[config.mk]
export PLATFORM = ihp-sg13g2
export DESIGN_NAME = riscv_imem_loader
export DESIGN_NICKNAME = d
export VERILOG_FILES = /design/src/rtl/riscv_imem_loader.sv
export SDC_FILE = /design/constraint.sdc
export NUM_CORES = 1
export LEC_CHECK = 0
export ABC_AREA = 1
export BUFFER_PORTS_ARGS = -buffer_cell sg13g2_buf_2
export CORE_MARGIN = 22
export CORE_UTILIZATION = 30
export CTS_CLUSTER_DIAMETER = 30
export DETAILED_ROUTE_END_ITERATION = 12
export PLACE_DENSITY = 0.54
export SLEW_MARGIN = 10
export SYNTH_ARGS = -nofsm -noshare
export SYNTH_HDL_FRONTEND = slang
export SYNTH_SLANG_ARGS = --single-unit
[constraint.sdc]
create_clock -name clk -period 1.7 [get_ports clk]
set_input_delay 0.085 -clock clk [delete_from_list [all_inputs] [get_ports clk]]
set_output_delay 0.085 -clock clk [all_outputs]
set_load 0.01 [all_outputs]
[src/rtl/riscv_imem_loader.sv]
// riscv_imem_loader
//   Boot loader in front of the core's instruction memory. It takes a byte
//   stream over valid/ready: a 4-byte little-endian word count, then that many
//   little-endian instruction words. Each word is written to imem with a
//   one-cycle strobe. The core is held in reset until the image is complete.
//   After that the loader releases core_reset and stays inert until `reset`.
//
//   Optional feature, macro LOADER_CHECKSUM_EN: after the image, a 4-byte
//   checksum is expected. It must equal the 32-bit modular sum of all words,
//   otherwise the loader ends in the error state.
//
// Ports
//   clk, reset           clock; synchronous active-high reset
//   in_valid/in_ready    byte-stream handshake (in_ready is registered)
//   in_data[7:0]         stream byte
//   imem_wr              one-cycle instruction-memory write strobe
//   imem_addr/imem_wdata write byte address / data (hold between strobes)
//   core_reset           high while loading or in error
//   done                 image loaded, core released
//   error                bad length or checksum, load aborted
module riscv_imem_loader #(
    parameter int unsigned          BUS_WIDTH = 32,
    parameter int unsigned          MAX_WORDS = 1024,
    parameter logic [BUS_WIDTH-1:0] BASE_ADDR = '0
) (
    input  logic                 clk,
    input  logic                 reset,
    input  logic                 in_valid,
    output logic                 in_ready,
    input  logic [7:0]           in_data,
    output logic                 imem_wr,
    output logic [BUS_WIDTH-1:0] imem_addr,
    output logic [BUS_WIDTH-1:0] imem_wdata,
    output logic                 core_reset,
    output logic                 done,
    output logic                 error
);

`ifdef LOADER_CHECKSUM_EN
    typedef enum logic [2:0] {ST_LEN, ST_LOAD, ST_CSUM, ST_RUN, ST_ERR} state_t;
    localparam state_t ST_POST = ST_CSUM;   // where the image phase ends
`else
    typedef enum logic [2:0] {ST_LEN, ST_LOAD, ST_RUN, ST_ERR} state_t;
    localparam state_t ST_POST = ST_RUN;
`endif

    state_t                 state_q, state_d;
    logic [1:0]             idx_q, idx_d;       // byte index within the word
    logic [23:0]            buf_q, buf_d;       // first three bytes of the word
    logic [31:0]            len_q, len_d;
    logic [31:0]            cnt_q, cnt_d;       // words written so far
    logic                   in_ready_q, in_ready_d;
    logic                   wr_q, wr_d;
    logic [BUS_WIDTH-1:0]   addr_q, addr_d;
    logic [BUS_WIDTH-1:0]   wdata_q, wdata_d;
`ifdef LOADER_CHECKSUM_EN
    logic [31:0]            sum_q, sum_d;
`endif

    logic        xfer;
    logic        last_byte;
    logic [31:0] word;

    assign xfer      = in_valid & in_ready_q;
    assign last_byte = xfer && (idx_q == 2'd3);
    // buf_q shifts in from the top, so after three bytes it holds {b2,b1,b0}
    assign word      = {in_data, buf_q};

    always_comb begin
        state_d = state_q;
        idx_d   = idx_q;
        buf_d   = buf_q;
        len_d   = len_q;
        cnt_d   = cnt_q;
        wr_d    = 1'b0;
        addr_d  = addr_q;
        wdata_d = wdata_q;
`ifdef LOADER_CHECKSUM_EN
        sum_d   = sum_q;
`endif
        if (xfer) begin
            idx_d = idx_q + 2'd1;
            buf_d = {in_data, buf_q[23:8]};
        end

        case (state_q)
            ST_LEN: begin
                if (last_byte) begin
                    len_d = word;
                    cnt_d = '0;
                    if (word == 32'd0)          state_d = ST_POST;
                    else if (word > MAX_WORDS)  state_d = ST_ERR;
                    else                        state_d = ST_LOAD;
                end
            end
            ST_LOAD: begin
                // The write pulse of the last word is issued while still in
                // LOAD; leaving one cycle later puts done right after it.
                if (cnt_q == len_q) begin
                    state_d = ST_POST;
                end else if (last_byte) begin
                    wr_d    = 1'b1;
                    addr_d  = BASE_ADDR + BUS_WIDTH'({cnt_q[29:0], 2'b00});
                    wdata_d = BUS_WIDTH'(word);
                    cnt_d   = cnt_q + 32'd1;
`ifdef LOADER_CHECKSUM_EN
                    sum_d   = sum_q + word;
`endif
                end
            end
`ifdef LOADER_CHECKSUM_EN
            ST_CSUM: begin
                if (last_byte) state_d = (word == sum_q) ? ST_RUN : ST_ERR;
            end
`endif
            ST_RUN:  ;
            ST_ERR:  ;
            default: state_d = ST_ERR;
        endcase

        // No bytes are taken during the final write-pulse cycle.
        in_ready_d = (state_d == ST_LEN) || (state_d == ST_LOAD)
`ifdef LOADER_CHECKSUM_EN
                     || (state_d == ST_CSUM)
`endif
                     ;
        if (state_d == ST_LOAD && cnt_d == len_d) in_ready_d = 1'b0;
    end

    always_ff @(posedge clk) begin
        if (reset) begin
            state_q    <= ST_LEN;
            idx_q      <= '0;
            buf_q      <= '0;
            len_q      <= '0;
            cnt_q      <= '0;
            in_ready_q <= 1'b0;
            wr_q       <= 1'b0;
            addr_q     <= '0;
            wdata_q    <= '0;
`ifdef LOADER_CHECKSUM_EN
            sum_q      <= '0;
`endif
        end else begin
            state_q    <= state_d;
            idx_q      <= idx_d;
            buf_q      <= buf_d;
            len_q      <= len_d;
            cnt_q      <= cnt_d;
            in_ready_q <= in_ready_d;
            wr_q       <= wr_d;
            addr_q     <= addr_d;
            wdata_q    <= wdata_d;
`ifdef LOADER_CHECKSUM_EN
            sum_q      <= sum_d;
`endif
        end
    end

    assign in_ready   = in_ready_q;
    assign imem_wr    = wr_q;
    assign imem_addr  = addr_q;
    assign imem_wdata = wdata_q;
    assign done       = (state_q == ST_RUN);
    assign core_reset = (state_q != ST_RUN);
    assign error      = (state_q == ST_ERR);

endmodule

# Yosys cells after proc, flatten, opt, wreduce, memory -nomap -nowiden
# Cells that the tools add are included.
dict set report word_totals {
  ff_bits 157
  inputBits 11
  output_inout_bits 69
  elab_cells 45
}
dict set report classes {
  n_addsub 2
  order_cmp 1
  n_eq_ne 8
  muxes 12
  n_bitwise 3
  reduce_logical 10
}
# cell n
set op_table {}
lappend op_table {{2-to-1 mux 32 bit} 5}
lappend op_table {{equality test 32 bit} 2}
lappend op_table {{case mux 32 bit (2 select lines)} 1}
lappend op_table {{adder 32 x 1 -> 32 bit, second input constant} 1}
lappend op_table {{greater-than comparator 32 x 11 -> 1 bit, second input constant} 1}
lappend op_table {{zero test 32 bit} 1}
lappend op_table {{case mux 3 bit (3 select lines)} 1}
lappend op_table {{equality test 3 x 1 -> 1 bit, second input constant} 2}
lappend op_table {{equality test 3 x 2 -> 1 bit, second input constant} 2}
lappend op_table {{zero test 3 bit} 2}
lappend op_table {{2-to-1 mux 3 bit} 2}
lappend op_table {{2-to-1 mux 2 bit} 2}
lappend op_table {{OR reduction 2 bit} 2}
lappend op_table {{inequality test 3 x 2 -> 1 bit, second input constant} 1}
lappend op_table {{AND reduction 3 bit} 1}
lappend op_table {{OR reduction 3 bit} 1}
lappend op_table {{adder 2 x 1 -> 2 bit, second input constant} 1}
lappend op_table {{equality test 2 bit, second input constant} 1}
lappend op_table {{logical AND 1 bit} 2}
lappend op_table {{inverter 1 bit} 2}
lappend op_table {{AND 1 bit} 1}
lappend op_table {{logical OR 1 bit} 1}
lappend op_table {{2-to-1 mux 1 bit} 1}

# Depth between registers and ports, before layout
dict set report logic_depth {
  word_depth 8
  mapped_depth 23
  ltp_nobuf 21
}

# Worst setup path before layout
# Ideal clock, no wire load.
dict set report synth_timing {
  path_type {reg2reg}
  start {reg cnt_q[4]}
  end {reg in_ready_q, in the netlist in_ready}
  setup_ps 118
  arrival_ps 1569
  t_required_ps 1582
  setup_slack_ps 13
  stages_incl_launch_ff 23
  n_path_buf 3
  synth_period_minus_slack_ps 1687
  cell_sequence {dfrbpq_1 buf_8 xnor2_1 nand2_2 nor2_2 nand2_2 nor2_2 nand2_2 nand3_1 buf_4 buf_8 nor2_1 nand2_1 nand2_1 xnor2_1 nor2_1 nand2_1 nor2_1 nand2_1 nor2_2 nand3_1 nor2_2 nor2b_2}
}
dict set report synth_between {
  elab_chain_len 7
  word_cells_on_any_way 14
  cone_classes {add/sub (1); eq/ne (3); mux (6); reduce/logical (4)}
}
# element line
set synth_rtl {}
lappend synth_rtl {{start, declared} 51} ;# logic [31:0] cnt_q, cnt_d;
lappend synth_rtl {{start signal, assigned} 149} ;# cnt_q <= cnt_d;
lappend synth_rtl {{adder 32 x 1 -> 32 bit} 105} ;# cnt_d = cnt_q + 32'd1;
lappend synth_rtl {{2-to-1 mux 32 bit} 101} ;# end else if (last_byte) begin
lappend synth_rtl {{2-to-1 mux 32 bit} 99} ;# if (cnt_q == len_q) begin
lappend synth_rtl {{case mux 32 bit (2 select lines)} 86} ;# case (state_q)
lappend synth_rtl {{equality test 32 bit} 127} ;# if (state_d == ST_LOAD && cnt_d == len_d) in_ready_d = 1'b0;
lappend synth_rtl {{logical AND 1 bit} 127}
lappend synth_rtl {{OR reduction 2 bit (no source line)} n/a}
lappend synth_rtl {{end signal, assigned} 150} ;# in_ready_q <= in_ready_d;
lappend synth_rtl {{end, declared} 52} ;# logic in_ready_q, in_ready_d;
# Several ways; a longest one is shown, not always the timed one.
# A chain may end at the register's enable or synchronous reset.

# Final worst setup path
dict set report layout_timing {
  start {reg cnt_q[5]}
  end {reg in_ready_q, in the netlist in_ready}
}
# The elaborated chain is that of the path after synthesis.

==> summary.md <==
| Metric | Value |
|---|---|
| Run status | `complete, but fails checks` |
| Failing checks | `max-fanout violations, negative setup slack` |
| Sequential-to-total area share from yosys stat | `50.5%` |
| Clk Latency, worst-skew pair | `370 ps` |
| Clk root buf | `buf_8` |
| Crit path kind | `flop to flop` |
| Worst setup startpoint | `cnt_q[5]` |
| DR pass1 iterations | `4` |
| GRT Overall Usage | `6.82%` |
| Main area contributors after synthesis | `dfrbpq_1 (51%), nand2_1 (8.4%), a21oi_1 (7.9%)` |
| R2R depth | `20` |
| Worst Path Arrival | `2340 ps` |
| Yosys cell types | `30` |
| Post-layout util | `43.0%` |
| HPWL after DPL | `30.1 mm` |
| Main combinational cell family by area after synthesis | `simple AND/OR/NAND/NOR gates` |
| Wire length per cell | `23.0 µm` |
| H-Tree Depth | `5` |
| RSZ-0062 raised after global routing | `yes` |
| TritonCTS Buffers | `49` |
| Final Setup Violations | `6` |
| Max-fanout violation count | `1` |
| Yosys top cell by area | `dfrbpq_1` |
| CP max stage cell | `dfrbpq_1` |
| Final cycle utilization of the critical path | `123%` |
| Multiplexer share of the synthesized area | `0%` |
| Num rows | `59` |
| Critical Path Sink | `in_ready` |
| Routed WL | `37.5 mm` |
| XOR/XNOR Fraction of Synth Area | `4.22%` |
| 1st-iter DRT viols | `311` |
| CP max stage delay | `180 ps` |
| Clock sinks | `156` |
| Cells along the critical path | `buf_1, nand2_1, nor3_2, nand3_1, nor3_2, buf_1, nand2_1, nand2_2, nand2_2, xnor2_1, nor2_1, nand2_1, nor2_2, nand2_2, nor2_2, nand2_2, nor2_2, nand3_1, nor2_2, nor2b_2` |
| Avg Cell Area, Syn | `14.7 µm²` |
| Setup TNS | `-770 ps` |
| Top-area cell type share of the netlist area | `50.5%` |
| # DRC | `0` |
| Net Switching | `0.00149 W` |
| TritonCTS clock tree | `done` |
| Placer Congestion | `0.500` |
| Die W | `268 µm` |
| Reg2reg start | `cnt_q[5]` |
| Max-Cap Viols | `0` |
| R2R setup slack | `-380 ps` |
| Sw Share | `15.8%` |
| Reg power frac | `53.7%` |
| Die Ht | `268 µm` |
| CP Capture Type | `flop` |
| Final max-slew violation count | `0` |
| Total die area | `0.0721 mm²` |
| Worst setup SP type | `flop` |
| Synth Cell Area | `0.0151 mm²` |
| Compound-Gate Fraction of Synth Area | `13.4%` |
| Combinational power share | `2.6%` |
| # diodes | `0` |
| Worst-path clk slew | `30 ps` |
| Max frequency | `0.480 GHz` |
| ANT nets after route | `0` |
| Starting density of the core | `30.2%` |
| Worst vdd ir | `19.5 mV` |
| Layout Skew | `6.71 ps` |
| Nets | `1,644` |
| Final hold vios | `0` |
| Global route overflow | `0` |
| Final worst slack | `-385 ps` |
| Clock power share | `43.7%` |
| I/O Buffers | `77` |
| Critical path fanouts, max | `4` |
| Clk buf depth | `3` |
| Synth Instances | `1,031` |
| Initial antenna violation count | `0` |
| HP Class | `input port to flop` |
| Worst slew pin tran | `221 ps` |
| Largest net degree at the start of global routing | `17` |
| I/O pin total | `80` |
| FF-to-FF End | `in_ready` |
| Simple-gate share of the synthesized area | `24.1%` |
| PD cells | `436 mW/mm²` |
| Cell internal pwr | `0.00789 W` |
| Share of layout cells above drive strength 1 | `18.7%` |
| Vias | `8,178` |
| Pre-CTS setup slack | `-496 ps` |
| CP required | `1960 ps` |
| Via density | `5.00` |
| Core area | `0.0500 mm²` |
| # Taps | `0` |
| Synthesized flop and latch total | `156` |
| Area Growth Syn to Fin | `42.3%` |
| Leak pwr | `1880 nW` |
| First-pass GRT wire length | `56.5 mm` |
| Rel. slew slack | `91.2%` |
| Number of global-route vias before repair | `8,378` |
| Synthesis Warnings | `1` |
| Crit path time final | `2080 ps` |
==> logic make-up (layout without fill, tap and decap cells) <==
kind of cell,after synthesis,after routing
xor gates and xnor gates,44,44
DFF,156,156
AOI/OAI and AO/OA,223,223
other,2,158
buffers and inverters,159,607
and+or+nand+nor,447,447
==> power by group through the flow <==
stage                     Clock (W)  Sequential [W]  Combinational [W]
final                       0.00409         0.00503           0.000248
after global routing        0.00435         0.00503           0.000285
after CTS                   0.00415         0.00503           0.000241
after detailed placement          0         0.00507           0.000231
after global placement            0         0.00507           0.000230
after floorplan                   0         0.00507           0.000138
==> cell usage after synthesis <==
cell type and number:
nand2_1 176, dfrbpq_1 156, nor2_1 136, a21oi_1 132, inv_1 99, o21ai_1 91
nand3_1 43, xnor2_1 43, buf_1 38, nand2_2 16, nor2_2 12, nor3_1 12
nand2b_1 11, nand4_1 9, nor4_1 9, buf_8 8, buf_2 7, nor2b_1 7
nand3b_1 5, nor3_2 5, buf_4 4, and2_1 2, inv_2 2, nor2b_2 2
and3_1 1, inv_4 1, nor4_2 1, tiehi 1, tielo 1, xor2_1 1
==> timing repair <==
action | CTS | global route
endpoints found under the hold margin | 10 | 2
setup endpoints to repair | 39 | 60
resized for setup | 42 | 86
pin swaps | 13 | 29
setup buffers | 15 | 14
hold buffers | 6 | 1
==> state kept, by name, indices dropped and copies added (netlist names) <==
| signal | flops |
|---|---|
| cnt_q | 32 |
| imem_wdata | 32 |
| len_q | 32 |
| imem_addr | 30 |
| buf_q | 24 |
| idx_q | 2 |
| state_q | 2 |
| imem_wr | 1 |
| in_ready | 1 |
==> placed cells by master (no fill, tap or decap), types with 9 or more instances in the layout <==
master and instances:
nand2_2 48, buf_2 113, buf_4 17, nor4_1 9, buf_1 295, nand3_1 43
nor2_1 122, a21oi_1 126, tiehi 156, dfrbpq_1 149, xnor2_1 43, buf_8 50
nand4_1 9, nor2_2 26, nand2_1 144, inv_1 102, o21ai_1 91, nor3_2 10
nand2b_1 11, buf_16 19
==> stage by stage <==
step	cells	area (µm²)	hold WS [ps]	total power, W
detailed placement	1547	19000	279	0.00531
floorplan	1187	16300	197	0.00521
global placement	1546	19000	275	0.00530
finish	1635	21500	46.6	0.00938
global route	1635	21500	11.5	0.00967
CTS	1620	20900	5.20	0.00942
==> per-layer routing <==
layer   vias to the layer above  part of all wire, %  GRT usage [%]  routed length (µm)
Metal5                        -                    0              0                   0
Metal3                      128                   43           10.8               16000
Metal4                        0                  2.1          0.162                 798
Metal2                     3535                   55           17.0               20700
Metal1                     4515                    -              -                   -
==> layout make-up <==
cell class | instances | area, µm²
fillers | 3181 | 28500
flip-flops and latches | 156 | 7650
multi-input cells | 714 | 6560
repair buffers | 452 | 4060
clock buffers | 49 | 1500
tie cells | 158 | 1150
inverters | 102 | 566
clock inverters | 4 | 21.8
==> worst max-delay path, delay by kind of cell, from the launching register on <==
family	cells	cell delay, ps
AND/OR/NAND/NOR	17	1440
buffers and inverters	2	240
flip-flops	1	180
XOR/XNOR	1	120
==> worst min-delay path by stage <==
stage / to / startpoint / cells past startpoint / slack [ps]
finish: buf_q[20] / in_data[4] / 4 / 50
CTS: imem_wdata[25] / in_data[1] / 4 / 5
floorplan: imem_wdata[24] / in_data[0] / 2 / 200
detailed placement: imem_wdata[28] / imem_wdata[28] / 2 / 280
global route: buf_q[20] / in_data[4] / 4 / 10
global placement: imem_wdata[27] / imem_wdata[27] / 2 / 270
Power figures use the tool's default switching activity.
